File: config.mk
export PLATFORM = ihp-sg13g2
export DESIGN_NAME = xor_serial_arbiter
export DESIGN_NICKNAME = d
export VERILOG_FILES = /design/src/rtl/xor_serial_arbiter.sv
export SDC_FILE = /design/constraint.sdc
export NUM_CORES = 1
export LEC_CHECK = 0
export BUFFER_PORTS_ARGS = -buffer_cell sg13g2_buf_2
export CORE_MARGIN = 24
export CORE_UTILIZATION = 50
export DETAILED_ROUTE_END_ITERATION = 10
export GPL_TIMING_DRIVEN = 0
export PLACE_DENSITY_LB_ADDON = 0.05
export SYNTH_ARGS = -nofsm -noshare
export SYNTH_HDL_FRONTEND = slang
export SYNTH_SLANG_ARGS = --single-unit
File: constraint.sdc
create_clock -name clk -period 3.25 [get_ports clk]
set_clock_uncertainty 0.1 [all_clocks]
set_input_delay 0.975 -clock clk [delete_from_list [all_inputs] [get_ports clk]]
set_output_delay 0.975 -clock clk [all_outputs]
set_load 0.02 [all_outputs]
File: src/rtl/xor_serial_arbiter.sv
// Round-robin arbiter that serialises two requesters' WIDTH-bit XOR operations
// through one shared 1-bit simple_xor gate. Optional parity output: XOR_ARB_PARITY_EN.

module simple_xor (
   input  logic a,
   input  logic b,
   output logic y
);
   assign y = a ^ b;
endmodule

// Handshake: a requester raises req[n] with operands stable and holds it until
// grant[n] pulses for one cycle; operands are captured at that accepting edge.
module xor_serial_arbiter #(
   parameter int WIDTH = 8
) (
   input  logic             clk,
   input  logic             rst,
   input  logic [1:0]       req,
   input  logic [WIDTH-1:0] a0,
   input  logic [WIDTH-1:0] b0,
   input  logic [WIDTH-1:0] a1,
   input  logic [WIDTH-1:0] b1,
   output logic [1:0]       grant,
   output logic             busy,
   output logic [WIDTH-1:0] f,
   output logic             done,
   output logic             done_id,
   output logic             parity,
   output logic [1:0]       state_dbg
);

   localparam int IDX_W = (WIDTH > 1) ? $clog2(WIDTH) : 1;
   localparam logic [IDX_W-1:0] LAST_IDX = IDX_W'(WIDTH - 1);

   typedef enum logic [1:0] {
      IDLE  = 2'd0,
      SHIFT = 2'd1,
      DONE  = 2'd2
   } state_t;

   state_t           state, state_n;
   logic [IDX_W-1:0] idx, idx_n;
   logic [WIDTH-1:0] a_lat, a_lat_n;
   logic [WIDTH-1:0] b_lat, b_lat_n;
   logic [WIDTH-1:0] acc, acc_n;
   logic             id_lat, id_lat_n;
   logic             last, last_n;
   logic             winner;
   logic [1:0]       grant_n;
   logic             busy_n;
   logic             done_n;
   logic [WIDTH-1:0] f_n;
   logic             done_id_n;
   logic             xor_bit;

   // The only XOR in the datapath: every result bit goes through this gate.
   simple_xor u_xor (
      .a (a_lat[idx]),
      .b (b_lat[idx]),
      .y (xor_bit)
   );

   assign state_dbg = state;

   always_ff @(posedge clk) begin
      if (rst) begin
         state <= IDLE;
      end else begin
         state <= state_n;
      end
   end

   always_comb begin
      state_n   = state;
      idx_n     = idx;
      a_lat_n   = a_lat;
      b_lat_n   = b_lat;
      acc_n     = acc;
      id_lat_n  = id_lat;
      last_n    = last;
      winner    = 1'b0;
      grant_n   = 2'b00;
      busy_n    = 1'b0;
      done_n    = 1'b0;
      f_n       = f;
      done_id_n = done_id;

      case (state)
         IDLE: begin
            if (req != 2'b00) begin
               // On a tie the requester not served last wins.
               if (req == 2'b11) begin
                  winner = ~last;
               end else begin
                  winner = req[1];
               end
               a_lat_n  = winner ? a1 : a0;
               b_lat_n  = winner ? b1 : b0;
               id_lat_n = winner;
               idx_n    = '0;
               acc_n    = '0;
               grant_n  = winner ? 2'b10 : 2'b01;
               state_n  = SHIFT;
            end
         end
         SHIFT: begin
            acc_n[idx] = xor_bit;
            if (idx == LAST_IDX) begin
               // Publish on the edge into DONE so done/f are visible during DONE.
               state_n   = DONE;
               done_n    = 1'b1;
               f_n       = acc_n;
               done_id_n = id_lat;
            end else begin
               idx_n = idx + IDX_W'(1);
            end
         end
         DONE: begin
            last_n  = id_lat;
            state_n = IDLE;
         end
         default: begin
            state_n = IDLE;
         end
      endcase

      busy_n = (state_n != IDLE);
   end

   always_ff @(posedge clk) begin
      if (rst) begin
         idx     <= '0;
         a_lat   <= '0;
         b_lat   <= '0;
         acc     <= '0;
         id_lat  <= 1'b0;
         last    <= 1'b1;
         grant   <= 2'b00;
         busy    <= 1'b0;
         done    <= 1'b0;
         f       <= '0;
         done_id <= 1'b0;
      end else begin
         idx     <= idx_n;
         a_lat   <= a_lat_n;
         b_lat   <= b_lat_n;
         acc     <= acc_n;
         id_lat  <= id_lat_n;
         last    <= last_n;
         grant   <= grant_n;
         busy    <= busy_n;
         done    <= done_n;
         f       <= f_n;
         done_id <= done_id_n;
      end
   end

`ifdef XOR_ARB_PARITY_EN
   logic par_acc, par_acc_n;
   logic parity_q, parity_n;

   always_comb begin
      par_acc_n = par_acc;
      parity_n  = parity_q;
      if (state == IDLE) begin
         par_acc_n = 1'b0;
      end else if (state == SHIFT) begin
         par_acc_n = par_acc ^ xor_bit;
         if (idx == LAST_IDX) begin
            parity_n = par_acc_n;
         end
      end
   end

   always_ff @(posedge clk) begin
      if (rst) begin
         par_acc  <= 1'b0;
         parity_q <= 1'b0;
      end else begin
         par_acc  <= par_acc_n;
         parity_q <= parity_n;
      end
   end

   assign parity = parity_q;
`else
   assign parity = 1'b0;
`endif

   a_grant_onehot: assert property (@(posedge clk) disable iff (rst) $onehot0(grant));
   a_done_busy:    assert property (@(posedge clk) disable iff (rst) done |-> busy);

endmodule

==> results.md, run 1 <==
Global routing:
- Global routing consumed, over all layers together, 6.17% of the routing resources.
- The largest net degree at the start of global routing is 9.
- The global route total overflow is 0.
- The initial antenna violation count is 0.
- The number of global-route vias before repair is 2172.
- The wire length of the first global-routing pass is 13200 µm.

Placed design:
- In this run the tool buffered the top-level ports with 48 buffer cells.
- The HPWL after detailed placement is 6850 µm.
- The worst slack at placement is 1030 ps.
- At the end of routability-driven placement, the weighted congestion stood at 0.528.
- After detailed placement, the total cell area comes to 5090 µm².

Clock network:
- The CTS clock-pin slew for the worst setup and hold paths is 40 ps.
- The number of cells upsized or downsized after cts is 0.
- The number of clock sinks is 43.
- The clock passes through at most 2 buffers.
- The tree is rooted in a buf_4.
- Clock tree synthesis inserted a total of 9 buffers.
- The H-tree depth is 3.
- The number of setup buffers added after CTS is 0.
- At the later pin of the worst-skew pair, clock insertion delay measures 230 ps.
- TritonCTS built the clock tree.
- The hold-fix buffer count after cts is 0.

Worst setup path:
- The kind of critical path is input pin to flip-flop.
- The required time of the critical path is roughly 3300 ps.
- The kind of launch point of the worst setup path is an input pin.
- In this run the worst path has a maximum fanout of 8.
- At the worst endpoint, the arrival time is 1970 ps.
- Among all stages on the critical path, the largest delay is contributed by buf_1.
- The worst setup path is captured at a flip-flop.
- Walking the worst path, the cells encountered are buf_2 > or2_1 > and2_1 > buf_2 > buf_1 > buf_2 > buf_1 > nor2_1 > nor3_1.
- In this design, the critical path's most frequently occurring cell is buf_2.
- For this run, the slowest stage of the critical path takes 160 ps.

Floorplan:
- The die covers 19600 µm².
- The flow inserted 0 tap cells.
- The die extent in y is 140 µm.
- The width of the chip is 140 µm.
- The initialized floorplan defines 23 standard-cell rows.
- The total core area is 7970 µm².
- 52 I/O pins were placed.
- The initial core utilization is 52.9%.

STA:
- The final hold violation count is 0.
- After routing, the total negative slack on setup checks comes to 0 ps.
- The max-slew violation count is 0.
- The number of max-fanout violations in the final report was 0.
- The worst slew slack as a fraction of its limit is 86.2%.
- The slack of the critical path is approximately 1300 ps.
- Setup repair after global routing left no endpoint under its margin.
- Based on the critical path, the design can be clocked at up to just over 0.5 GHz.
- The smallest clock period supported by the final layout is computed as 1970 ps.
- For the pin with the worst max-slew slack, the measured transition is around 340 ps.
- The share of the clock period used by the worst path after layout is 60.7%.
- Setup violations remaining at the end of the flow were counted as 0.

Power:
- The sequential cell fraction of total power is between 60% and 70%.
- In this run switching power makes up 17.8% of total power.
- Internal power comes to approximately 900 µW.
- The cell leakage power is about 0.19 µW.
- The power after layout is approximately 1100 µW.
- The clock network fraction of total power is 20.3%.
- The power density over the cells is ~210 nW/µm².
- The combinational group share of total power is between 10% and 20%.
- For this design the total switching power over the nets is 195 µW.
- IR analysis of the VDD net gives a maximum drop of 2110 µV.

Logic synthesis:
- The count of yosys warnings during synthesis is 1.
- Sorting the synthesized cells by area gives the leading types as dfrbpq_1, nor3_1, a21oi_1, and3_1, nand2_1.
- The synthesized netlist cell count is 265.
- After synthesis, the largest area contributor takes up 49.9% of total cell area.
- The sequential share of the synthesized area is 49.9%.
- The most used flip-flop cell after synthesis is dfrbpq_1.
- The post-synthesis instance area is 4220 µm².
- After synthesis the netlist holds a flip-flop and latch count of 43.
- Synthesis instantiated 29 different standard cells from the library.
- The library cell occupying the most area in the post-synthesis netlist is dfrbpq_1.
- The mean cell area of the mapped netlist is ~16 µm².

Layout:
- The repair_antennas step left the layout with diodes totalling 0.
- Relative to the synthesized area, the layout overhead comes to 24.4%.
- The final standard cell area without fillers is 5250 µm².
- The final net count is 420.
- Of the cells placed in the final design, the portion with a size suffix greater than 1 is 17.1%.
- Measured on the finished design, the core utilization comes to 65.9%.

Routing:
- Dividing the detail-routed via count by the number of cells gives 5.48.
- The count of nets left with antenna violations once routing finished came out at 0.
- After detailed routing, the total wire length is 8320 µm.
- The average wire per standard cell is 21.5 µm.
- The pre-antenna-repair detailed-routing pass consisted of 4 iterations.
- The post-route DRC violation count is 0.
- The initial detailed-routing violation count is approximately 150.
- The total number of vias is 2119.

Run:
- Max-cap violations in this run came to 0.

Worst hold path:
- The classification of the worst-slack hold path is flip-flop to flip-flop.

Status:
- The run finished with clean final reports.
==> power groups by stage <==
stage	Combinational (µW)	Sequential [µW]	Clock [µW]
2_1_floorplan	78.1	761	0
3_3_place_gp	112	761	0
3_5_place_dp	121	761	0
4_1_cts	122	752	230
5_1_grt	137	754	252
6_report	122	752	223
==> path summary, 6_finish.rpt <==
| path | startpoint | endpoint | slack, ps | cells past startpoint |
|---|---|---|---|---|
| min reg2reg | acc[1] | acc[1] | 190 | 2 |
| min | acc[1] | acc[1] | 190 | 2 |
| max | req[1] | a_lat[7] | 1280 | 9 |
| max reg2reg | idx[1] | f[7] | 1610 | 6 |
==> worst max-delay path, delay by kind of cell <==
family / cells / cell delay (ps)
buffers and inverters: 5 / 610
and+or+nand+nor: 4 / 390
==> Yosys cell counts, drive strengths merged (2+ instances only) <==
master and n:
dfrbpq 43, inv 20, nor2 19, o21ai 11, a21oi 31, nor3 35
mux4 4, nand2 26, mux2 3, nor2b 4, nand3b 2, and3 17
nand2b 6, nand4 4, and2 2, buf 22, or2 2, nand3 7
==> cell usage in the layout, fill, tap and decap left out, types with 6 or more instances in the layout <==
master and instances:
buf_2 53, dfrbpq_1 43, tiehi 43, nor3_1 35, buf_1 33, a21oi_1 31, nand2_1 26, inv_1 25
nor2_1 19, and3_1 17, o21ai_1 11, buf_4 10, nand3_1 7, nand2b_1 6
==> per-stage QoR <==
step	instances	hold slack (ps)
2_1_floorplan	307	166
3_3_place_gp	355	178
3_5_place_dp	373	181
4_1_cts	387	193
5_1_grt	387	209
6_report	387	193
==> flip-flops by register name (all words and copies together) (netlist names), 2 cells and up <==
register	count
idx	3
b_lat	8
acc	7
a_lat	8
f	8
state_dbg	2
grant	2
==> layout make-up <==
type | instances | area [µm²]
flip-flops and latches | 43 | 2110
fillers | 425 | 2720
repair buffers | 66 | 566
clock inverters | 5 | 27.2
tie cells | 44 | 319
clock buffers | 9 | 131
plain buffers | 22 | 214
multi-input cells | 178 | 1780
inverters | 20 | 109
==> metal layers <==
metal	vias up	part of all wire, %	global-route usage [%]	wire (µm)
Metal3	44	43	9.40	3610
Metal4	0	3.2	0	266
Metal1	1132	-	-	-
Metal5	-	0	0	0
Metal2	943	53	16.1	4440
==> cell families (layout without fill, tap and decap cells) <==
| group | count (synthesis) | after routing | share of synthesized area [%] |
|---|---|---|---|
| buffers and inverters | 42 | 122 | 7.65 |
| other | 2 | 44 | 0.344 |
| XOR/XNOR | 2 | 2 | 0.688 |
| flip-flops | 43 | 43 | 49.9 |
| AND/OR/NAND/NOR | 126 | 126 | 27.2 |
| AO/OA/AOI/OAI | 43 | 43 | 9.29 |
| multiplexers | 7 | 7 | 4.94 |
Note: power is estimated with default switching activity, not from simulation.
==> run 2: changes to the inputs <==
--- a/config.mk
+++ b/config.mk
@@ -5,6 +5,7 @@
 export SDC_FILE = /design/constraint.sdc
 export NUM_CORES = 1
 export LEC_CHECK = 0
+export ABC_AREA = 1
 export BUFFER_PORTS_ARGS = -buffer_cell sg13g2_buf_2
 export CORE_MARGIN = 24
 export CORE_UTILIZATION = 50
==> constraint.sdc (replaced) <==
create_clock -name clk -period 1.7 [get_ports clk]
set_clock_uncertainty 0.1 [all_clocks]
set_input_delay 0.51 -clock clk [delete_from_list [all_inputs] [get_ports clk]]
set_output_delay 0.51 -clock clk [all_outputs]
set_load 0.02 [all_outputs]
==> run 2 against run 1 <==
Sequential cell count unchanged. Critical endpoint is now acc[4]. Synthesized cell count increased by 7.5%. Largest power group unchanged. Worst hold slack is essentially flat. Final area shrank 1.5%. Power rose by 90%. Routed wire length increased by 1.0%. Sequential share of layout area up 0.59 points. Synthesized area shrank 0.95%. Setup slack got worse by 1200 ps.
==> results.md, run 2 <==
Status:
- The run finished with clean final reports.

Floorplan:
- The initial core utilization was 52.7% (-0.22 points).
- The die extent in y is 139 µm (-0.31%).
- The total core area is 7930 µm² (-0.52%).
- The cell row count came to 23 (unchanged).
- The area of the die was 19400 µm² (-0.62%).
- The tapcell count was 0 (unchanged).
- The width of the chip is 139 µm (-0.31%).
- The count of boundary I/O pins is 52 (unchanged).

Clock network:
- The H-tree depth is 3 (unchanged).
- The number of clock sinks is 43 (unchanged).
- The cell sitting at the root of the clock tree is a buf_4.
- The CTS clock-pin slew for the worst setup and hold paths is 50 ps (about the same).
- The total CTS buffers is 9 (unchanged).
- TritonCTS built the clock tree.
- The worst-case clock buffer depth is 2 (unchanged).
- The clock latency on the worst-skew pair is 230 ps (about the same).
- The hold-fix buffer count after cts came to 0 (unchanged).

Global routing:
- The fraction of Metal4 tracks used by global routing came to 0% (unchanged).
- The wire length of the first global-routing pass is 13000 µm (-2.1%).
- The number of global-route vias before repair is 2165 (-0.32%).
- The Metal2 usage was 14.9% (-1.1 points).
- The fraction of Metal3 tracks used by global routing was 9.87% (+0.47 points).
- The global-route layer with the greatest usage is Metal2.
- The largest net degree at the start of global routing is 9 (unchanged).
- The initial antenna violation count came to 0 (unchanged).
- The global route total overflow is 0 (unchanged).
- The total routing usage reported by global routing is 6.06% (-0.11 points).

Routing:
- The detailed-router iteration count before antenna repair is 4 (unchanged).
- The average wire per standard cell is 20.9 µm (-2.5%).
- The initial detailed-routing violation count came to 92 (-37%).
- The routed wire length came to 8400 µm (+1.0%).
- The post-route DRC violation count came to 0 (unchanged).
- The total number of vias is 2085 (-1.6%).
- The detail-routed via count per cell came to 5.20 (-5.0%).
- The number of nets with antenna violations after detailed routing is 0 (unchanged).

Logic synthesis:
- The count of yosys warnings during synthesis was 1 (unchanged).
- The number of synthesized register bits is 43 (unchanged).
- The dominant cell by count in the synthesized netlist is dfrbpq_1.
- Sorting the synthesized cells by how often they occur yields dfrbpq_1, nand2_1, inv_1, nand3_1, o21ai_1.
- The library cell occupying the most area in the post-synthesis netlist is dfrbpq_1.
- After synthesis, the cell types taking the most area are dfrbpq_1, nand2_1, nand3_1, o21ai_1, inv_1.
- The area fraction of the dominant cell type after synthesis is 50.4% (+0.48 points).
- The synthesized netlist cell count was 285 (+7.5%).
- The sequential share of the synthesized area is 50.4% (+0.48 points).
- The count of different cell masters after synthesis came to 26 (-10%).
- The mean cell area of the mapped netlist is 14.7 µm² (-7.9%).
- The post-synthesis instance area was 4180 µm² (-0.95%).
- The most used flip-flop cell after synthesis is dfrbpq_1.

Run:
- The total of max-cap violations is 0 (unchanged).

STA:
- The slack of the critical path came to 109 ps (-1170 ps).
- The number of max-fanout violations in the final report is 0 (unchanged).
- The final sum of negative setup slack is 0 ps (unchanged).
- The share of the clock period used by the worst path after layout is 93.6%.
- The worst slew slack as a fraction of its limit is 85.9% (-0.32 points).
- For this run, the top clock speed supported by timing is 0.629 GHz.
- The transition time at the pin with the least slew margin is 353 ps (+7.98 ps).
- The number of endpoints failing setup at the final stage is 0 (unchanged).
- The final hold violation count came to 0 (unchanged).
- Setup repair after global routing left no endpoint under its margin.
- The max-slew violation count is 0 (unchanged).
- The worst path in the final design needs a cycle of 1590 ps, including I/O delays and setup.

Layout:
- The most common cell after layout, fill and taps aside is buf_2.
- The final net count is 434 (+3.3%).
- The number of antenna diodes is 0 (unchanged).
- In the layout the commonest cells are buf_2, inv_1, dfrbpq_1, tiehi, nand2_1.
- The share of final-layout standard cells stronger than drive strength 1 came to 22.4% (+5.4 points).
- From synthesis to final layout, the design area changed by 23.7%.
- In the final layout, the registers with the most flip-flops are a_lat x8, b_lat x8, f x8.
- The total of fill cells in the finished design is 443 (+4.2%).

Placed design:
- The final weighted congestion in routability-driven placement was 0.496 (-6.0%).
- The half-perimeter wire length of the detailed placement result is 6840 µm (-0.15%).
- The worst slack at placement is 9.66 ps (-1020 ps).
- The number of port buffers was 50 (+4.2%).

Worst setup path:
- The data arrival time at the worst-slack endpoint is 1600 ps (-370 ps).
- The largest fanout on the critical path is 8 (unchanged).
- The kind of critical path is flip-flop to flip-flop.
- STA classifies the critical path startpoint as a flip-flop.
- The required time of the critical path is 1710 ps (-1540 ps).
- The endpoint kind of the worst setup timing path is a flip-flop.

Power:
- The cell leakage power is 0.189 µW (-1.8%).
- The power density over the cells was 403 nW/µm² (+93%).
- The maximum resistive drop on vdd is 3990 µV (+90%).

Worst hold path:
- The tightest min-delay check is of the flip-flop to flip-flop type.
run 2: changes by cell type after synthesis, sizes merged, moves of 17 or more:
cell   previous run  this run
and3             17         0
inv              20        47
nand2            26        46
nand3             7        32
nor3             35         8
run 2: worst paths after layout:
path,from,to,slack (ps),cells after the start
setup / recovery,idx[2],acc[4],110,11
hold / removal,done_id,done_id,190,2
setup reg to reg,idx[2],acc[4],110,11
hold reg to reg,done_id,done_id,190,2
run 2: layout make-up:
type	instances	area [µm²]	area share (%)
tie cells	44	319	6.17
repair buffers	60	530	10.2
plain buffers	9	122	2.35
clock inverters	5	27.2	0.526
multi-input cells	184	1670	32.2
clock buffers	9	131	2.53
inverters	47	270	5.23
flip-flops and latches	43	2110	40.7
run 2: routing by layer:
layer	share of wire (%)	wire length (µm)
Metal5	0	0
Metal2	53	4470
Metal4	2.4	204
Metal3	44	3730
run 2: logic make-up after synthesis:
| kind of cell | Yosys count | share of synthesized area (%) |
|---|---|---|
| buf+inv | 56 | 9.38 |
| other cells | 2 | 0.347 |
| simple gates | 126 | 26.3 |
| flops | 43 | 50.4 |
| compound gates | 58 | 13.6 |
run 2: through the flow:
step           util, %  std cells  instance area [µm²]  total power [µW]  hold WS (ps)
2_1_floorplan        -        327                 4490              1590           181
3_3_place_gp      62.3        377                 4940              1650           180
3_5_place_dp      63.1        386                 5000              1670           184
4_1_cts           65.1        400                 5160              2090           197
5_1_grt           65.2        401                 5170              2170           213
6_report          65.2        401                 5170              2090           193
run 2: timing repair:
item	4_1_cts	5_1_grt
resized for setup	0	2
endpoints found under the setup margin	0	2
setup buffers	0	1
run 2: where the power goes:
part           switching, µW  internal (µW)
logic                    128           80.1
registers               20.6           1420
clock network            232            203
total                    380           1700
run 2: critical path, stage by stage (launching register included):
cell	delay (ps)
dfrbpq_1	270
buf_8	120
buf_1	170
nor2b_2	200
nand2_1	80
nand2_1	50
nor2_1	40
nand2_2	40
nand2_2	130
nand3_1	100
nand3_1	90
a21oi_1	80
==> run 3: changes to the inputs <==
--- a/config.mk
+++ b/config.mk
@@ -8,7 +8,7 @@
 export ABC_AREA = 1
 export BUFFER_PORTS_ARGS = -buffer_cell sg13g2_buf_2
 export CORE_MARGIN = 24
-export CORE_UTILIZATION = 50
+export CORE_UTILIZATION = 28
 export DETAILED_ROUTE_END_ITERATION = 10
 export GPL_TIMING_DRIVEN = 0
 export PLACE_DENSITY_LB_ADDON = 0.05
==> run 3 against run 2 <==
First-iteration DRC count down 16%. Combinational power up 3%. Power up 1.1%. Final area about the same. Count of clock-buffer cells in the layout unchanged. Worst hold slack better by 1.8 ps. Final cell count down 0.25%. Highest routed layer unchanged.
==> results.md, run 3 (synthesis gave the netlist of run 2 again) <==
Worst setup path:
- In this run the critical register-to-register path is captured at acc[6].
- The kind of critical path is flip-flop to flip-flop.
- The most critical setup path has its startpoint at idx[2].
- The worst path buffer plus inverter count is 2 (unchanged).
- The cell family contributing the most delay on the critical path is simple AND/OR/NAND/NOR gates.
- The highest-delay cell along the critical path is dfrbpq_1.
- The required time of the critical path was 1700 ps (about the same).
- The internal reg-to-reg setup slack came to 180 ps (+70 ps).
- The data arrival time at the worst-slack endpoint is 1520 ps (-80 ps).
- The largest fanout on the critical path is 8 (unchanged).
- The cell depth of the worst setup path is 11 (unchanged).
- The kind of launch point of the worst setup path is a flip-flop.
- The launching point of the worst reg2reg path is idx[2].
- The cell that appears most often on the critical path is nand2_1.
- The critical path's largest stage delay came to 270 ps (about the same).
- The endpoint kind of the worst setup timing path is a flip-flop.
- The logic depth of the worst register-to-register path came to 11 (unchanged).
- Walking the worst path, the cells encountered are buf_8 > buf_2 > nor2b_2 > nand2_1 > nand2_1 > nor2b_1 > nand2_1 > nand2_2 > nand3_1 > nand3_1 > a21oi_1.
- The capture point of the critical path is acc[6].

Placed design:
- The final weighted congestion in routability-driven placement is 0.487 (-1.9%).
- The total instance count after detailed placement is 386 (unchanged).
- The instance area after placement came to 5000 µm² (unchanged).
- The number of port buffers is 50 (unchanged).
- The half-perimeter wire length of the detailed placement result is 7540 µm (+10%).
- The worst slack at placement was -42.2 ps (-51.9 ps).

Layout:
- The sequential standard cell area is 2110 µm² (unchanged).
- The final net count is 433 (-0.23%).
- The number of non-filler instances in the completed layout is 400 (-0.25%).
- In the final layout, the registers with the most flip-flops are a_lat x8, b_lat x8, f x8.
- The multi-input combinational cell area was 1670 µm² (unchanged).
- The most common cell after layout, fill and taps aside is buf_2.
- The share of final-layout standard cells stronger than drive strength 1 was 23.0% (+0.56 points).
- The number of antenna diodes is 0 (unchanged).
- Leaving out fill and tap cells, the most frequent cells in the layout are buf_2, inv_1, dfrbpq_1, tiehi, nand2_1.
- The signed area change from the synthesized netlist to the final layout is 23.7% (about the same).
- The total of fill cells in the finished design was 959 (+120%).
- The final standard cell area without fillers is 5170 µm² (about the same).

Global routing:
- The largest net degree at the start of global routing came to 9 (unchanged).
- The number of global-route vias before repair came to 2254 (+4.1%).
- The global route total overflow is 0 (unchanged).
- The wire length of the first global-routing pass is 14900 µm (+15%).
- The initial antenna violation count is 0 (unchanged).
- The total routing usage reported by global routing is 4.74% (-1.3 points).

STA:
- The number of max-fanout violations in the final report is 0 (unchanged).
- The slack of the critical path is 180 ps (+70.3 ps).
- The transition time at the pin with the least slew margin was 428 ps (+75.1 ps).
- The upper clock frequency limit is 0.658 GHz (+4.6%).
- The final hold violation count is 0 (unchanged).
- The number of endpoints failing setup at the final stage is 0 (unchanged).
- The worst slew slack as a fraction of its limit is 82.9% (-3.0 points).
- The minimum clock period after layout came to 1520 ps (-70.3 ps).
- The max-slew violation count is 0 (unchanged).
- The worst hold-check slack is 195 ps (+1.81 ps).
- The share of the clock period used by the worst path after layout was 89.4% (-4.1 points).
- Setup repair after global routing left no endpoint under its margin.

Routing:
- The number of nets with antenna violations after detailed routing is 0 (unchanged).
- The average wire per standard cell came to 24.0 µm (+14%).
- The Metal2 routed wirelength after detailed routing is 4930 µm (+10%).
- The Metal4 wirelength from detailed routing was 199 µm (-2.5%).
- The routed wire length is 9590 µm (+14%).
- The detailed-router iteration count before antenna repair is 4 (unchanged).
- The total number of vias was 2067 (-0.86%).
- The highest routed metal layer is Metal4.
- The detail-routed via count per cell is 5.17 (-0.62%).
- The Metal3 layer wire length in the routed design is 4460 µm (+20%).
- The initial detailed-routing violation count came to 77 (-16%).
- The post-route DRC violation count is 0 (unchanged).

Floorplan:
- The total core area is 14300 µm² (+80%).
- The tapcell count is 0 (unchanged).
- The initial core utilization is 29.3% (-23 points).
- The width of the chip is 170 µm (+22%).
- The count of boundary I/O pins is 52 (unchanged).
- The die extent in y is 170 µm (+22%).
- The cell row count is 31 (+35%).
- The area of the die is 29000 µm² (+49%).

Power:
- The sequential cell fraction of total power is 68.4% (-0.8 points).
- The combinational group share of total power is 10.2% (+0.2 points).
- The power density over the cells came to 408 nW/µm² (+1.2%).
- The maximum resistive drop on vdd is 4740 µV (+19%).
- The net switching power of the design is 402 µW (+5.8%).
- The cell leakage power is 0.583 µW (+210%).
- The clock network fraction of total power is 21.4% (+0.5 points).
- The net switching fraction of the power is 19.1% (+0.86 points).
- The cell-internal power is 1710 µW (about the same).

Run:
- The total of max-cap violations is 0 (unchanged).

Clock network:
- The H-tree depth is 3 (unchanged).
- The tree is rooted in a buf_4.
- The number of clock sinks is 43 (unchanged).
- The total CTS buffers is 9 (unchanged).
- The hold-fix buffer count after cts was 0 (unchanged).
- The clock latency on the worst-skew pair is 240 ps (about the same).
- The worst-case clock buffer depth was 2 (unchanged).
- The number of setup buffers added after CTS is 0 (unchanged).
- The CTS clock-pin slew for the worst setup and hold paths is 50 ps (about the same).
- The TritonCTS clock tree is done.

Status:
- The flow ran to the end, and the final reports show no timing, DRC or antenna violations.

Worst hold path:
- The classification of the worst-slack hold path is flip-flop to flip-flop.
[run 3: what timing repair did]
action,in CTS,in global routing
endpoints found under the setup margin,0,16
gates resized for setup,0,4
endpoints found under the hold margin,0,0
[run 3: cell type report]
type                            instances  share of cell area (%)
Sequential cell                        43                    40.8
Multi-Input combinational cell        184                    32.3
Timing Repair Buffer                   59                    10.2
Tie cell                               44                    6.18
Inverter                               47                    5.23
Clock buffer                            9                    2.53
Buffer                                  9                    2.35
Clock inverter                          5                   0.527
[run 3: how the worst min path moves through the flow]
stage | cells after the start | from | to
after floorplan | 2 | acc[0] | acc[0]
after global placement | 2 | done_id | done_id
after detailed placement | 2 | done_id | done_id
after CTS | 2 | done_id | done_id
after global routing | 2 | f[7] | f[7]
final | 2 | done_id | done_id
[run 3: per-stage QoR]
stage | utilization [%] | total power, µW | TNS [ps]
after CTS | 36.1 | 2130 | 0
after detailed placement | 35.0 | 1670 | -252
final | 36.2 | 2110 | 0
after floorplan | - | 1590 | 0
after global routing | 36.2 | 2210 | 0
after global placement | 34.6 | 1670 | -67.7
[run 3: power by group through the flow]
stage | logic, µW | registers [µW] | clock network [µW]
after floorplan | 130 | 1460 | 0
after global placement | 208 | 1460 | 0
after detailed placement | 215 | 1460 | 0
after CTS | 215 | 1440 | 476
after global routing | 246 | 1440 | 519
final | 215 | 1440 | 452
[run 3: routing by layer]
metal | track usage [%] | up-vias
Metal1 | - | 1152
Metal2 | 11.0 | 890
Metal3 | 8.20 | 25
Metal4 | 0 | 0
Metal5 | 0 | -
[run 3: tightest hold or removal path: stages, from the launching register on]
cell	delay, ps
dfrbpq_1	180
nand2_1	40
o21ai_1	40
